--- src/rtl/sdma_hub_pkg.sv ---
// Shared definitions for the SDMA interrupt hub: FSM encoding, register
// window layout and byte-enable helper.
package sdma_hub_pkg;

  typedef enum logic [1:0] {
    ST_IDLE    = 2'd0,
    ST_REQ     = 2'd1,
    ST_ACTIVE  = 2'd2,
    ST_RELEASE = 2'd3
  } hub_state_e;

  // Register word indices
  localparam logic [1:0] REG_STATUS  = 2'd0;
  localparam logic [1:0] REG_ENABLE  = 2'd1;
  localparam logic [1:0] REG_OWNER   = 2'd2;
  localparam logic [1:0] REG_TIMEOUT = 2'd3;

  // STATUS / ENABLE bit layout
  localparam int unsigned DONE_LSB     = 0;
  localparam int unsigned TMO_LSB      = 8;
  localparam int unsigned ARB_MODE_BIT = 31;

  // OWNER register layout
  localparam int unsigned OWNER_BUSY_BIT  = 8;
  localparam int unsigned OWNER_STATE_LSB = 16;

  // Expand the four Wishbone byte strobes into a 32-bit bit mask
  function automatic logic [31:0] be_to_mask(input logic [3:0] be);
    logic [31:0] m;
    m = '0;
    for (int unsigned b = 0; b < 4; b++) begin
      m[8*b +: 8] = {8{be[b]}};
    end
    return m;
  endfunction

endpackage

--- src/rtl/sdma_rr_arbiter.sv ---
// Combinational client arbiter: fixed priority (lowest index) or round robin
// starting at the pointer and wrapping at NUM_CLIENTS.
module sdma_rr_arbiter #(
  parameter int unsigned NUM_CLIENTS = 4,
  parameter int unsigned OWNER_W     = 3
) (
  input  logic [NUM_CLIENTS-1:0] i_req,
  input  logic [OWNER_W-1:0]     i_rr_ptr,
  input  logic                   i_rr_mode,
  output logic [OWNER_W-1:0]     o_winner,
  output logic                   o_valid
);

  logic [OWNER_W-1:0] w_lo_idx;
  logic [OWNER_W-1:0] w_hi_idx;
  logic               w_lo_vld;
  logic               w_hi_vld;

  // Lowest requester overall, and lowest requester at or above the pointer;
  // round robin prefers the latter and wraps to the former.
  always_comb begin
    w_lo_idx = '0;
    w_lo_vld = 1'b0;
    w_hi_idx = '0;
    w_hi_vld = 1'b0;
    for (int unsigned j = 0; j < NUM_CLIENTS; j++) begin
      if (i_req[j] && !w_lo_vld) begin
        w_lo_vld = 1'b1;
        w_lo_idx = OWNER_W'(j);
      end
      if (i_req[j] && !w_hi_vld && (j >= 32'(i_rr_ptr))) begin
        w_hi_vld = 1'b1;
        w_hi_idx = OWNER_W'(j);
      end
    end
  end

  assign o_valid  = w_lo_vld;
  assign o_winner = (i_rr_mode && w_hi_vld) ? w_hi_idx : w_lo_idx;

endmodule

--- src/rtl/sdma_intr_hub.sv ---
// Multi-client SDMA channel hub: arbitrates client requests onto one SDMA
// channel, routes done/active to the owner, and raises a maskable interrupt
// from sticky done/timeout status. Wishbone register window.
module sdma_intr_hub
  import sdma_hub_pkg::*;
#(
  parameter int unsigned NUM_CLIENTS     = 4,
  parameter int unsigned OWNER_W         = 3,
  parameter logic [15:0] TIMEOUT_DEFAULT = 16'd4096
) (
  input  logic                   WB_CLK,
  input  logic                   WB_RST_n,
  input  logic [1:0]             WBs_ADR_i,
  input  logic                   WBs_CYC_i,
  input  logic                   WBs_STB_i,
  input  logic                   WBs_WE_i,
  input  logic [3:0]             WBs_BYTE_STB_i,
  input  logic [31:0]            WBs_WR_DAT_i,
  output logic [31:0]            WBs_RD_DAT_o,
  output logic                   WBs_ACK_o,
  input  logic [NUM_CLIENTS-1:0] Client_Req_i,
  input  logic [NUM_CLIENTS-1:0] Client_Sreq_i,
  output logic [NUM_CLIENTS-1:0] Client_Done_o,
  output logic [NUM_CLIENTS-1:0] Client_Active_o,
  output logic                   SDMA_Req_o,
  output logic                   SDMA_Sreq_o,
  input  logic                   SDMA_Done_i,
  input  logic                   SDMA_Active_i,
  output logic                   Intr_o
);

  hub_state_e             r_state;
  hub_state_e             w_state_nxt;
  logic [OWNER_W-1:0]     r_owner;
  logic [OWNER_W-1:0]     r_rr_ptr;
  logic [15:0]            r_timer;
  logic [15:0]            r_tmo_limit;
  logic [NUM_CLIENTS-1:0] r_done_st;
  logic [NUM_CLIENTS-1:0] r_tmo_st;
  logic [NUM_CLIENTS-1:0] r_en_done;
  logic [NUM_CLIENTS-1:0] r_en_tmo;
  logic [NUM_CLIENTS-1:0] r_done_pulse;
  logic                   r_arb_mode;
  logic                   r_ack;
  logic                   r_intr;
  logic [31:0]            r_rd_dat;

  logic [OWNER_W-1:0]     w_win;
  logic                   w_win_vld;
  logic [NUM_CLIENTS-1:0] w_owner_oh;
  logic                   w_owner_req;
  logic                   w_owner_sreq;
  logic                   w_set_done;
  logic                   w_set_tmo;
  logic                   w_wb_go;
  logic                   w_wb_wr;
  logic                   w_st_wr;
  logic [31:0]            w_mask;
  logic [31:0]            w_wclr;
  logic [31:0]            w_merge;
  logic [31:0]            w_rd_word;
  logic [NUM_CLIENTS-1:0] w_done_clr;
  logic [NUM_CLIENTS-1:0] w_tmo_clr;
  logic                   w_unused_bits;

  sdma_rr_arbiter #(
    .NUM_CLIENTS (NUM_CLIENTS),
    .OWNER_W     (OWNER_W)
  ) u_arb (
    .i_req     (Client_Req_i),
    .i_rr_ptr  (r_rr_ptr),
    .i_rr_mode (r_arb_mode),
    .o_winner  (w_win),
    .o_valid   (w_win_vld)
  );

  assign w_owner_oh   = NUM_CLIENTS'(1) << r_owner;
  assign w_owner_req  = |(Client_Req_i & w_owner_oh);
  assign w_owner_sreq = |(Client_Sreq_i & w_owner_oh);

  // FSM state register
  always_ff @(posedge WB_CLK or negedge WB_RST_n) begin
    if (!WB_RST_n) r_state <= ST_IDLE;
    else           r_state <= w_state_nxt;
  end

  // FSM next state, SDMA/client routing and status set events
  always_comb begin
    w_state_nxt     = r_state;
    w_set_done      = 1'b0;
    w_set_tmo       = 1'b0;
    SDMA_Req_o      = 1'b0;
    SDMA_Sreq_o     = 1'b0;
    Client_Active_o = '0;
    case (r_state)
      ST_IDLE: begin
        if (w_win_vld) w_state_nxt = ST_REQ;
      end
      ST_REQ: begin
        SDMA_Req_o  = w_owner_req;
        SDMA_Sreq_o = w_owner_sreq;
        if (SDMA_Done_i) begin
          w_set_done  = 1'b1;
          w_state_nxt = ST_RELEASE;
        end else if (SDMA_Active_i) begin
          w_state_nxt = ST_ACTIVE;
        end else if ((r_tmo_limit != '0) && (r_timer == r_tmo_limit)) begin
          w_set_tmo   = 1'b1;
          w_state_nxt = ST_RELEASE;
        end else if (!w_owner_req && !w_owner_sreq) begin
          w_state_nxt = ST_RELEASE;
        end
      end
      ST_ACTIVE: begin
        SDMA_Req_o      = w_owner_req;
        SDMA_Sreq_o     = w_owner_sreq;
        Client_Active_o = w_owner_oh & {NUM_CLIENTS{SDMA_Active_i}};
        if (SDMA_Done_i) begin
          w_set_done  = 1'b1;
          w_state_nxt = ST_RELEASE;
        end
      end
      ST_RELEASE: begin
        w_state_nxt = ST_IDLE;
      end
      default: begin
        w_state_nxt = ST_IDLE;
      end
    endcase
  end

  // Owner latch, request timer and round-robin pointer
  always_ff @(posedge WB_CLK or negedge WB_RST_n) begin
    if (!WB_RST_n) begin
      r_owner  <= '0;
      r_timer  <= '0;
      r_rr_ptr <= '0;
    end else begin
      if (r_state == ST_IDLE && w_win_vld) begin
        r_owner <= w_win;
        r_timer <= '0;
      end else if (r_state == ST_REQ) begin
        r_timer <= r_timer + 16'd1;
      end else if (r_state == ST_RELEASE) begin
        r_rr_ptr <= (r_owner == OWNER_W'(NUM_CLIENTS - 1)) ? '0 : r_owner + OWNER_W'(1);
      end
    end
  end

  // One-cycle done pulse to the owning client
  always_ff @(posedge WB_CLK or negedge WB_RST_n) begin
    if (!WB_RST_n) r_done_pulse <= '0;
    else           r_done_pulse <= w_set_done ? w_owner_oh : '0;
  end

  assign Client_Done_o = r_done_pulse;

  // Wishbone decode
  assign w_wb_go  = WBs_CYC_i & WBs_STB_i & ~r_ack;
  assign w_wb_wr  = w_wb_go & WBs_WE_i;
  assign w_st_wr  = w_wb_wr && (WBs_ADR_i == REG_STATUS);
  assign w_mask   = be_to_mask(WBs_BYTE_STB_i);
  assign w_wclr   = WBs_WR_DAT_i & w_mask;
  assign w_merge  = (w_rd_word & ~w_mask) | w_wclr;
  assign w_done_clr = w_st_wr ? w_wclr[DONE_LSB +: NUM_CLIENTS] : '0;
  assign w_tmo_clr  = w_st_wr ? w_wclr[TMO_LSB  +: NUM_CLIENTS] : '0;
  assign w_unused_bits = ^{w_merge, w_wclr};

  // Read mux over the register window; unused bits read 0
  always_comb begin
    w_rd_word = '0;
    case (WBs_ADR_i)
      REG_STATUS: begin
        w_rd_word[DONE_LSB +: NUM_CLIENTS] = r_done_st;
        w_rd_word[TMO_LSB  +: NUM_CLIENTS] = r_tmo_st;
      end
      REG_ENABLE: begin
        w_rd_word[DONE_LSB +: NUM_CLIENTS] = r_en_done;
        w_rd_word[TMO_LSB  +: NUM_CLIENTS] = r_en_tmo;
        w_rd_word[ARB_MODE_BIT]            = r_arb_mode;
      end
      REG_OWNER: begin
        w_rd_word[OWNER_W-1:0]             = r_owner;
        w_rd_word[OWNER_BUSY_BIT]          = (r_state != ST_IDLE);
        w_rd_word[OWNER_STATE_LSB +: 2]    = r_state;
      end
      default: begin
        w_rd_word[15:0] = r_tmo_limit;
      end
    endcase
  end

  // Wishbone acknowledge and registered read data
  always_ff @(posedge WB_CLK or negedge WB_RST_n) begin
    if (!WB_RST_n) begin
      r_ack    <= 1'b0;
      r_rd_dat <= '0;
    end else begin
      r_ack    <= w_wb_go;
      r_rd_dat <= (w_wb_go && !WBs_WE_i) ? w_rd_word : '0;
    end
  end

  assign WBs_ACK_o    = r_ack;
  assign WBs_RD_DAT_o = r_rd_dat;

  // ENABLE / ARB_MODE and TIMEOUT_LIMIT writes with byte merging
  always_ff @(posedge WB_CLK or negedge WB_RST_n) begin
    if (!WB_RST_n) begin
      r_en_done   <= '0;
      r_en_tmo    <= '0;
      r_arb_mode  <= 1'b0;
      r_tmo_limit <= TIMEOUT_DEFAULT;
    end else if (w_wb_wr) begin
      case (WBs_ADR_i)
        REG_ENABLE: begin
          r_en_done  <= w_merge[DONE_LSB +: NUM_CLIENTS];
          r_en_tmo   <= w_merge[TMO_LSB  +: NUM_CLIENTS];
          r_arb_mode <= w_merge[ARB_MODE_BIT];
        end
        REG_TIMEOUT: r_tmo_limit <= w_merge[15:0];
        default: ;
      endcase
    end
  end

  // Sticky status, write-1-to-clear; a same-cycle set overrides the clear
  always_ff @(posedge WB_CLK or negedge WB_RST_n) begin
    if (!WB_RST_n) begin
      r_done_st <= '0;
      r_tmo_st  <= '0;
    end else begin
      r_done_st <= (r_done_st & ~w_done_clr) | (w_set_done ? w_owner_oh : '0);
      r_tmo_st  <= (r_tmo_st  & ~w_tmo_clr)  | (w_set_tmo  ? w_owner_oh : '0);
    end
  end

  // Registered interrupt from enabled sticky status
  always_ff @(posedge WB_CLK or negedge WB_RST_n) begin
    if (!WB_RST_n) r_intr <= 1'b0;
    else           r_intr <= |((r_done_st & r_en_done) | (r_tmo_st & r_en_tmo));
  end

  assign Intr_o = r_intr;

endmodule

--- config.mk ---
export PLATFORM = asap7
export DESIGN_NAME = sdma_intr_hub
export DESIGN_NICKNAME = d
export VERILOG_FILES = /design/src/rtl/sdma_hub_pkg.sv /design/src/rtl/sdma_rr_arbiter.sv /design/src/rtl/sdma_intr_hub.sv
export SDC_FILE = /design/constraint.sdc
export NUM_CORES = 1
export LEC_CHECK = 0
export BUFFER_PORTS_ARGS = -buffer_cell BUFx2_ASAP7_75t_R
export CAP_MARGIN = 20
export CORE_MARGIN = 2.5
export CORE_UTILIZATION = 55
export CORNER = WC
export DETAILED_ROUTE_END_ITERATION = 7
export GPL_ROUTABILITY_DRIVEN = 0
export PLACE_DENSITY = 0.77
export SYNTH_ARGS = -nofsm -noshare
export SYNTH_HDL_FRONTEND = slang
export SYNTH_SLANG_ARGS = --single-unit
--- constraint.sdc ---
# times in ps, capacitances in fF
create_clock -name WB_CLK -period 1150 [get_ports WB_CLK]
set_input_delay 57.5 -clock WB_CLK [delete_from_list [all_inputs] [get_ports WB_CLK]]
set_output_delay 57.5 -clock WB_CLK [all_outputs]
set_load 5 [all_outputs]
Word-level counts from Yosys, hierarchy flattened
Index checks and enable logic that the tools add are counted.
Storage, ports and cells
  register bits: 95
  bits in latches: 0
  memory bits (writable): 0
  bits in read-only memories: 0
  bits of input ports: 53
  output and inout bits: 44
  logic and storage cells: 140
  memories: 0
Cells by class
  add/sub/neg operators: 2
  multiply operators: 0
  div/mod/pow operators: 0
  $lt $le $gt $ge: 4
  equal/unequal tests: 11
  shift operators: 1
  muxes and demuxes: 47
  bitwise logic cells: 22
  reduce and logical (&&, ||, !) cells: 39
Operators with widths (number)
  32-bit AND: 2
  16-bit 2-to-1 mux: 2
  32-bit 2-to-1 mux: 1
  32-bit inverter: 1
  32-bit bitwise OR: 1
  4-bit AND: 7
  4-bit 2-to-1 mux: 7
  2-bit 2-to-1 mux: 12
  1-bit 2-to-1 mux: 19
  3-bit one-hot mux with 3 select lines: 2
  16-bit by 1-bit adder with 16-bit output, second input constant: 1
  16-bit equality test: 1
  1-bit logical AND: 16
  16-bit nonzero test: 1
  4-bit bitwise OR: 3
  4-bit OR reduction: 3
  1-bit logical NOT: 9
  2-bit equality test, second input constant: 4
  4-bit inverter: 2
  2-bit one-hot mux with 4 select lines: 1
  1-bit by 3-bit >= comparator with 1-bit output, first input constant: 2
  2-bit by 3-bit >= comparator with 1-bit output, first input constant: 2
  1-bit one-hot mux with 3 select lines: 2
  3-bit AND reduction: 2
  other kinds (14): 23

Logic depth before layout (Yosys ltp)
Gate-level depths: netlist of the first run.
  depth after elaboration: 17
  depth in mapped cells: 7
  gate-level depth less buffers: 5

Hierarchy
A second synthesis of the first run with hierarchy kept.
Unflattened totals
  cells, all modules: 491
  area, all modules: 66.806 um^2
Modules (own cells, without submodules)
  sdma_intr_hub: instances 1, cells an instance 466, area each 64.633 um^2, sequential area each 31.085 um^2
  sdma_rr_arbiter: instances 1, cells an instance 25, area each 2.172 um^2, sequential area each 0.000 um^2

Least setup slack after synthesis of the first run
Ideal clock, no wire load.
  path kind: reg-to-reg
  start: register r_timer[1]
  end: register r_timer[12]
  setup time: 33.5 ps
  arrival: 482.5 ps
  data required time: 1116.5 ps
  path slack: 634.0 ps
  cell stages (with the launch flop): 7
  clock period less this slack: 516.0 ps
  cell sequence: DFFASRHQNx1 -> BUFx6f -> OR5x2 -> OR5x2 -> OR5x1 -> XOR2x2 -> AND2x4
On the way
  word-level cells in the longest chain between the ends: 3
Ends and longest elaborated chain
  start: declaration: line sdma_intr_hub.sv:36  | logic [15:0] r_timer;
  start signal: assignment: line sdma_intr_hub.sv:143  | r_timer <= r_timer + 16'd1;
  16-bit by 1-bit adder with 16-bit output: line sdma_intr_hub.sv:143
  16-bit 2-to-1 mux: line sdma_intr_hub.sv:142  | end else if (r_state == ST_REQ) begin
  16-bit 2-to-1 mux: line sdma_intr_hub.sv:139  | if (r_state == ST_IDLE && w_win_vld) begin
Every way passes these cells. The select of a mux whose other input is x is not followed.
A chain may end at the register's enable or synchronous reset.

Worst setup path after layout of the first run
  start: register r_timer[0]
  end: register r_timer[12]
Same word-level chain as after synthesis.

==> results of run 1 <==
state kept, by name, indices dropped and copies added, names as in the netlist:
| register | cells |
|---|---|
| r_arb_mode | 1 |
| r_state | 2 |
| r_rr_ptr | 2 |
| Intr_o | 1 |
| WBs_ACK_o | 1 |
| r_done_st | 4 |
| Client_Done_o | 4 |
| r_en_tmo | 4 |
| r_en_done | 4 |
| r_tmo_limit | 16 |
| r_timer | 16 |
| WBs_RD_DAT_o | 19 |
| r_owner | 2 |
| r_tmo_st | 4 |
worst max-delay path: stages, from the launching register on:
cell and delay, ps:
DFFASRHQNx1 142, OR5x2 105, OR5x2 109, OR5x1 86, XOR2x2 57, AND2x4 26
Yosys cell counts, types with 3 or more instances:
| cell type | instances |
|---|---|
| XOR2x2 | 3 |
| DFFASRHQNx1 | 80 |
| OA21x2 | 17 |
| NOR2x1 | 40 |
| AND2x2 | 23 |
| AND5x1 | 3 |
| XNOR2x2 | 16 |
| AO21x1 | 44 |
| INVx1 | 61 |
| AO22x1 | 4 |
| AND3x1 | 14 |
| OR2x2 | 11 |
| AND4x1 | 11 |
| OA211x2 | 14 |
| OAI21x1 | 10 |
| OR4x1 | 5 |
| AO32x1 | 7 |
| BUFx2 | 31 |
| AOI21x1 | 5 |
| OAI22x1 | 3 |
| OR3x1 | 11 |
| NAND2x1 | 30 |
metrics by stage:
step / utilization / cells / area [sq um] / setup WS [ps]
global placement: 0.647 / 666 / 73.5 / 612
CTS: 0.674 / 697 / 76.7 / 597
detailed placement: 0.647 / 666 / 73.5 / 607
global route: 0.676 / 700 / 76.9 / 585
finish: 0.676 / 700 / 76.9 / 594
floorplan: - / 555 / 69.1 / 634
power breakdown:
group | switching [W] | leakage (nW) | total (W) | internal (W)
sequential | 0.0000209 | 174 | 0.0000873 | 0.0000663
combinational | 0.0000420 | 501 | 0.0000849 | 0.0000424
clock | 0.0000208 | 37.0 | 0.0000468 | 0.0000259
worst min-delay path by stage:
stage	from	to	slack [ps]	depth (start not counted)
3_5_place_dp	WBs_WR_DAT_i[15]	r_tmo_limit[15]	94	2
5_1_grt	WBs_WR_DAT_i[10]	r_tmo_st[2]	0.6	3
4_1_cts	WBs_WR_DAT_i[9]	r_tmo_st[1]	0.4	3
2_1_floorplan	WB_RST_n	r_tmo_limit[12]	15	0
6_report	WBs_WR_DAT_i[10]	r_tmo_st[2]	4	3
3_3_place_gp	WBs_WR_DAT_i[5]	r_tmo_limit[5]	94	2
layer usage:
layer / GRT usage / routed length [um]
M2: 0.143 / 486
M3: 0.135 / 669
M4: 0.0280 / 188
M5: 0.0269 / 68
M6: 0 / 0
M7: 0 / 0
timing repair:
| item | in CTS | in global routing |
|---|---|---|
| hold buffers | 15 | 3 |
| endpoints found under the hold margin | 23 | 3 |
| endpoints found under the setup margin | 0 | 0 |
cell type report:
class	instances	area, sq um	area share
flip-flops and latches	80	30.3	0.394
multi-input cells	285	29.1	0.379
repair buffers	86	6.30	0.0819
tie cells	93	4.07	0.0529
inverters	62	2.77	0.0360
well taps	78	2.27	0.0296
clock buffers	16	2.06	0.0267
cells by family after synthesis:
kind of cell / count (synthesis) / synth area share
buffers and inverters: 97 / 0.0858
other: 2 / 0.00134
xor gates and xnor gates: 19 / 0.0468
AOI/OAI and AO/OA: 108 / 0.174
DFF: 80 / 0.466
and+or+nand+nor: 158 / 0.226
==> results.py, run 1 <==
metrics = {
    "timing": {
        "rsz0062_at_grt": "no",
        "max_freq_mhz": 1800,
        "fin_crit_ps": 556,
        "setup_violations": 0,
        "slew-limit-headroom": 0.212,
        "period_share": 0.484,
        "drv_slew": 0,
        "holdWs_ps": 4.21,
        "hold_viol": 0,
        "clock-skew-final_ps": 8.02,
        "final.setup.tns_ps": 0,
        "worst_slew_pin_slew_ps": 252,
    },
    "logic_synthesis": {
        "seq_area_frac_synth": 0.466,
        "synth_top_cell_area_share": 0.466,
        "yosysWarnings": 1,
        "ys_seq_elements": 80,
        "syn-cell-area_sq_um": 65.1,
        "async_flop_share": 1.00,
        "synthFlopType": "DFFASRHQNx1",
        "yosysUniqueCellTypes": 39,
        "synthCells": 464,
        "synth_top_cells_by_area": "DFFASRHQNx1 (47%), AO21x1 (5.9%), NOR2x1 (5.4%)",
        "synth_top_cell_by_area": "DFFASRHQNx1",
        "avgSynthCellArea_sq_um": 0.140,
    },
    "clock_tree": {
        "clk_path_buf_depth": 2,
        "cts_buffers": 9,
        "postCtsSetupRepairBufs": 0,
        "worst_skew_pair.late_latency_ps": 94,
        "clk_pin_slew_ps": 38,
        "cts.sinks": 80,
        "post_cts_resized": 0,
        "cts_root_buf": "BUFx4",
        "cts_tree": "built",
        "htreeDepth": 3,
    },
    "floorplan": {
        "core_sq_um": 114,
        "die_w_um": 15.9,
        "die_area_sq_um": 252,
        "pin_count": 97,
        "die_y_um": 15.9,
        "initial_core_util": 0.573,
        "std_cell_rows": 39,
    },
    "global_routing": {
        "grt_first_pass_wirelength_um": 2190,
        "grt_overflow": 0,
        "grt_use_total": 0.0681,
        "grt_max_degree": 47,
        "first_global_vias": 4332,
    },
    "placed_design": {
        "portBuffers": 67,
        "hpwlAfterDp_um": 1100,
    },
    "power_and_ir_drop": {
        "ir_worst_vdd_mv": 1.30,
        "power_w": 0.000219,
        "p_leak_nw": 713,
        "power_density_mw_per_mm2": 2850,
    },
    "detailed_routing": {
        "via_per_inst": 6.59,
        "antenna_left": 0,
        "drt_first_iter_violations": 88,
        "routed_wl_um": 1410,
        "dr.pass1.iters": 4,
        "wl_per_cell_um": 2.02,
        "route.vias.total": 4611,
        "drc": 0,
    },
    "critical_path": {
        "critPathLaunchType": "register",
        "crit_end": "r_timer[12]",
        "cp.arrival_ps": 621,
        "critPathMaxFanout": 8,
        "regToRegSetupSlack_ps": 594,
        "cp_data_required_time_ps": 1215,
        "reg2reg_from": "r_timer[0]",
        "reg2reg_to": "r_timer[12]",
        "worstSetupPathType": "reg -> reg",
        "crit_path_end_kind": "register",
        "crit_start": "r_timer[0]",
        "ff2ff_path_depth": 5,
    },
    "finish": {
        "fillers": 617,
        "antennaDiodeCount": 0,
        "finalNetCount": 670,
        "final_common_cell": "BUFx2",
        "syn_to_final_growth_pct": 18.1,
        "drive_gt1_frac": 0.314,
        "layout_common_cells": "BUFx2 (86), DFFASRHQNx1 (80), TIEHIx1 (80)",
    },
    "flow_run": {
        "max_cap_viol_count": 0,
    },
    "min_path": {
        "hold_path.class": "in -> reg",
    },
    "run_status": {
        "outcome": "finished clean",
    },
}
Note: power is estimated with default switching activity, not from simulation.
==> run 2, diff against run 1 <==
==> constraint.sdc (replaced) <==
# times in ps, capacitances in fF
create_clock -name WB_CLK -period 575 [get_ports WB_CLK]
set_input_delay 28.75 -clock WB_CLK [delete_from_list [all_inputs] [get_ports WB_CLK]]
set_output_delay 28.75 -clock WB_CLK [all_outputs]
set_load 5 [all_outputs]
==> run 2 against run 1 <==
Combinational power up 120%. Non-clock buffer count up 39. Core utilization up 2.4 points. Via count up 2.9%. Clock skew up 0.29 ps. Sequential power up 87%. Clock power up 89%. Fmax up 9.9%. First-iteration DRC count up 6.8%. Global-route usage up 0.23 points. Sequential share of layout area down 1.4 points. Critical path depth unchanged. Critical endpoint unchanged.
==> results.py, run 2 (synthesis results as in run 1) <==
metrics = {
    "finish": {
        "final_common_cell": "BUFx2",
        "antennaDiodeCount": 0,
        "fin_util": 0.701,
        "fin_area_sq_um": 79.7,
        "layout_common_cells": "BUFx2 (124), DFFASRHQNx1 (80), TIEHIx1 (80)",
        "syn_to_final_growth_pct": 22.3,
        "largest_register_ffs": 19,
        "finalNetCount": 709,
        "drive_gt1_frac": 0.354,
    },
    "power_and_ir_drop": {
        "power_density_mw_per_mm2": 5510,
        "p_int_w": 0.000270,
        "p_comb_frac": 0.427,
        "p_sw_frac": 0.383,
        "p_leak_nw": 751,
        "power_w": 0.000439,
        "p_seq_frac": 0.372,
        "p_switching_w": 0.000168,
        "power_frac_clock": 0.201,
        "ir_worst_vdd_mv": 2.98,
    },
    "min_path": {
        "min-delay-start": "SDMA_Done_i",
        "holdPathStages": 3,
        "hold_path.class": "in -> reg",
        "holdPathEnd": "Client_Done_o[3]",
    },
    "detailed_routing": {
        "dr.pass1.iters": 3,
        "antenna_left": 0,
        "drc": 0,
        "route.vias.total": 4745,
        "wl_per_cell_um": 1.98,
        "routed_wl_um": 1460,
        "drt_first_iter_violations": 94,
        "via_per_inst": 6.42,
    },
    "timing": {
        "max_freq_mhz": 1980,
        "final.setup.tns_ps": 0,
        "rsz0062_at_grt": "no",
        "clock-skew-final_ps": 8.32,
        "period_share": 0.880,
        "fin_crit_ps": 506,
        "slew-limit-headroom": 0.212,
        "holdWs_ps": 9.33,
        "hold_viol": 0,
        "setup_violations": 0,
        "drv_slew": 0,
        "worst_slew_pin_slew_ps": 252,
    },
    "clock_tree": {
        "clk_pin_slew_ps": 34,
        "cts.sinks": 80,
        "worst_skew_pair.late_latency_ps": 93,
        "postCtsSetupRepairBufs": 0,
        "htreeDepth": 3,
        "clk_path_buf_depth": 2,
        "cts_buffers": 9,
        "cts_root_buf": "BUFx4",
        "cts_tree": "built",
    },
    "critical_path": {
        "crit_path_end_kind": "register",
        "slowest_delay_ps": 109,
        "cp.arrival_ps": 568,
        "crit_path_cell_trace": "OR5x2 -> OR5x2 -> OR5x1 -> XOR2x2 -> AND2x4",
        "worstSetupPathType": "reg -> reg",
        "ff2ff_path_depth": 5,
        "reg2reg_to": "r_timer[12]",
        "cp_top_family": "simple AND/OR/NAND/NOR gates",
        "crit_top_cell": "OR5x2",
        "reg2reg_from": "r_timer[4]",
        "cpMaxStageDelayCell": "OR5x2",
        "critPathLaunchType": "register",
        "critPathMaxFanout": 7,
        "regToRegSetupSlack_ps": 69,
        "cp_data_required_time_ps": 637,
        "timing.critical_path.buf_inv": 0,
    },
    "placed_design": {
        "dpl_cell_area_sq_um": 74.3,
        "hpwlAfterDp_um": 1120,
        "portBuffers": 67,
    },
    "flow_run": {
        "max_cap_viol_count": 0,
    },
    "run_status": {
        "outcome": "finished clean",
    },
    "floorplan": {
        "die_area_sq_um": 252,
        "pin_count": 97,
        "std_cell_rows": 39,
        "initial_core_util": 0.573,
        "core_sq_um": 114,
        "die_y_um": 15.9,
        "die_w_um": 15.9,
    },
    "global_routing": {
        "grt_max_degree": 39,
        "first_global_vias": 4415,
        "grt_first_pass_wirelength_um": 2270,
        "grt_overflow": 0,
        "grt_use_total": 0.0705,
    },
}
[run 2: changes by cell type in the layout (fill, tap and decap cells not counted), sizes merged]
cell  change
BUF      +38
INV       +1
[run 2: worst max path at each step]
stage	startpoint	endpoint	cells after the start
finish	r_timer[4]	r_timer[12]	5
global route	r_owner[1]	SDMA_Sreq_o	5
CTS	r_timer[4]	r_timer[12]	5
detailed placement	r_timer[4]	r_timer[12]	5
global placement	r_timer[4]	r_timer[12]	5
floorplan	r_timer[1]	r_timer[12]	6
[run 2: worst min-delay path, stage by stage]
cell and delay, ps:
BUFx2 23, BUFx2 34, AND3x1 36
[run 2: area by class of cell]
| type | count | area (sq um) |
|---|---|---|
| clock inverters | 1 | 0.0729 |
| fillers | 591 | 34.1 |
| flip-flops and latches | 80 | 30.3 |
| inverters | 62 | 2.77 |
| repair buffers | 125 | 9.14 |
| well taps | 78 | 2.27 |
| clock buffers | 15 | 1.90 |
| tie cells | 93 | 4.07 |
| multi-input cells | 285 | 29.1 |
[run 2: metal layers]
| layer | wire [um] | vias up | GRT usage | share of wire |
|---|---|---|---|---|
| M1 | - | 1816 | - | - |
| M2 | 489 | 2519 | 0.151 | 0.33 |
| M3 | 702 | 355 | 0.139 | 0.48 |
| M4 | 199 | 55 | 0.0285 | 0.14 |
| M5 | 68 | 0 | 0.0270 | 0.047 |
| M6 | 0 | 0 | 0 | 0 |
| M7 | 0 | - | 0 | 0 |
[run 2: through the flow]
step | worst slack [ps] | cells
4_1_cts | 68.1 | 736
6_report | 69.0 | 739
2_1_floorplan | 59.0 | 555
5_1_grt | 54.6 | 739
3_3_place_gp | 79.1 | 677
3_5_place_dp | 76.2 | 677
[run 2: repair_timing]
item                      in CTS  in global routing
hold endpoints to repair      60                  3
hold buffers                  43                  3
gates resized for setup        0                  0
[run 2: power groups by stage]
stage	combinational [W]	clock (W)	sequential, W
3_5_place_dp	0.000182	0	0.000165
4_1_cts	0.000187	0.0000890	0.000163
2_1_floorplan	0.000163	0	0.000157
5_1_grt	0.000197	0.0000937	0.000165
3_3_place_gp	0.000179	0	0.000165
6_report	0.000187	0.0000883	0.000163
==> run 3, diff against run 2 <==
--- a/config.mk
+++ b/config.mk
@@ -12,7 +12,7 @@
 export CORNER = WC
 export DETAILED_ROUTE_END_ITERATION = 7
 export GPL_ROUTABILITY_DRIVEN = 0
-export PLACE_DENSITY = 0.77
+export PLACE_DENSITY = 0.81
 export SYNTH_ARGS = -nofsm -noshare
 export SYNTH_HDL_FRONTEND = slang
 export SYNTH_SLANG_ARGS = --single-unit
==> run 3 against run 2 <==
Via count increased by 1.9%. Register-to-register slack about the same. Critical path depth is the same. Hold slack got worse by 2.9 ps. Cell count fell by 0.81%. Global-route usage shrank 0.21 points. Sequential share of layout area is 0.31 points higher. Setup slack got worse by 3.1 ps. Die area did not move. Clock skew down 2.7 ps. Core utilization decreased by 0.56 points. Largest power group unchanged.
==> results.py, run 3 (synthesis results as in run 1) <==
metrics = {
    "run_status": {
        "outcome": "finished clean",
    },
    "placed_design": {
        "hpwlAfterDp_um": 1090,
        "post-place-ws_ps": 76.3,
        "portBuffers": 67,
        "dpl_cell_area_sq_um": 74.3,
    },
    "finish": {
        "finalNetCount": 706,
        "syn_to_final_growth_pct": 21.4,
        "drive_gt1_frac": 0.348,
        "largest_register_ffs": 19,
        "antennaDiodeCount": 0,
        "fin_area_sq_um": 79.0,
        "layout_common_cells": "BUFx2 (121), DFFASRHQNx1 (80), TIEHIx1 (80)",
        "final_common_cell": "BUFx2",
    },
    "critical_path": {
        "cp.arrival_ps": 480,
        "reg2reg_from": "r_timer[4]",
        "crit_path_end_kind": "primary output",
        "crit_start": "r_state[1]",
        "critPathMaxFanout": 6,
        "cp_data_required_time_ps": 546,
        "slowest_delay_ps": 141,
        "critPathLaunchType": "register",
        "worstSetupPathType": "reg -> out",
        "cpMaxStageDelayCell": "DFFASRHQNx1",
        "crit_path_cell_trace": "BUFx2 -> INVx1 -> AND3x1 -> AND3x1 -> BUFx2",
    },
    "timing": {
        "drv_slew": 0,
        "hold_viol": 0,
        "setup_ws_ps": 65.9,
        "max_freq_mhz": 1960,
        "holdWs_ps": 6.40,
        "slew-limit-headroom": 0.257,
        "worst_slew_pin_slew_ps": 238,
        "period_share": 0.885,
        "clock-skew-final_ps": 5.63,
        "final.setup.tns_ps": 0,
        "rsz0062_at_grt": "no",
        "fin_crit_ps": 509,
        "setup_violations": 0,
    },
    "floorplan": {
        "core_sq_um": 114,
        "die_w_um": 15.9,
        "die_y_um": 15.9,
        "die_area_sq_um": 252,
        "pin_count": 97,
        "std_cell_rows": 39,
        "initial_core_util": 0.573,
    },
    "global_routing": {
        "grt_overflow": 0,
        "first_global_vias": 4444,
        "grt_use_total": 0.0684,
        "grt_first_pass_wirelength_um": 2230,
        "grt_max_degree": 50,
    },
    "power_and_ir_drop": {
        "p_leak_nw": 740,
        "ir_worst_vdd_mv": 2.59,
        "power_density_mw_per_mm2": 5400,
    },
    "clock_tree": {
        "worst_skew_pair.late_latency_ps": 91,
        "cts_root_buf": "BUFx4",
        "clk_pin_slew_ps": 34,
        "cts_tree": "built",
        "clk_path_buf_depth": 2,
        "postCtsSetupRepairBufs": 0,
        "cts_buffers": 9,
        "cts.sinks": 80,
        "htreeDepth": 3,
    },
    "flow_run": {
        "max_cap_viol_count": 0,
    },
    "detailed_routing": {
        "wl_per_cell_um": 1.93,
        "routed_wl_um": 1420,
        "drt_first_iter_violations": 138,
        "antenna_left": 0,
        "route.vias.total": 4833,
        "via_per_inst": 6.59,
        "dr.pass1.iters": 4,
        "drc": 0,
    },
    "min_path": {
        "hold_path.class": "in -> reg",
        "min-delay-start": "WBs_BYTE_STB_i[3]",
    },
}
[run 3: final timing paths]
kind / depth (start not counted) / slack (ps) / endpoint
max in group asynchronous: 4 / 392 / r_en_done[3]
max reg2reg: 5 / 68 / r_timer[12]
min: 4 / 6 / r_arb_mode
max: 5 / 66 / Client_Active_o[0]
min reg2reg: 2 / 107 / r_tmo_st[3]
min in group asynchronous: 3 / 19 / r_owner[0]
[run 3: final cells by class]
class / count / area, sq um
Clock buffer: 13 / 1.55
Fill cell: 571 / 34.7
Inverter: 62 / 2.77
Multi-Input combinational cell: 285 / 29.1
Sequential cell: 80 / 30.3
Tap cell: 78 / 2.27
Tie cell: 93 / 4.07
Timing Repair Buffer: 122 / 8.92
[run 3: worst max-delay path: cells and delay by family (launching register included)]
kind                   cells  cell delay, ps
AND/OR/NAND/NOR            2              97
flip-flops                 1             141
buffers and inverters      3             150
[run 3: metrics by stage]
step,util,total power (W),cells
5_1_grt,0.695,0.000442,733
6_report,0.695,0.000426,733
2_1_floorplan,-,0.000320,555
4_1_cts,0.694,0.000426,731
3_3_place_gp,0.653,0.000343,676
3_5_place_dp,0.653,0.000346,676
[run 3: layer usage]
metal | GRT usage | vias to the layer above | part of all wire | wire, um
M1 | - | 1807 | - | -
M2 | 0.146 | 2590 | 0.33 | 472
M3 | 0.135 | 385 | 0.48 | 676
M4 | 0.0286 | 51 | 0.14 | 201
M5 | 0.0254 | 0 | 0.047 | 66
M6 | 0 | 0 | 0 | 0
M7 | 0 | - | 0 | 0
[run 3: what timing repair did]
action,in CTS,in global routing
hold buffers,42,2
endpoints found under the hold margin,70,2
resized for setup,0,0
[run 3: power by group]
group / total (W) / internal (W) / leakage, nW / switching [W]
Sequential: 0.000165 / 0.000133 / 174 / 0.0000318
Combinational: 0.000185 / 0.0000897 / 539 / 0.0000947
Clock: 0.0000769 / 0.0000381 / 26.6 / 0.0000387
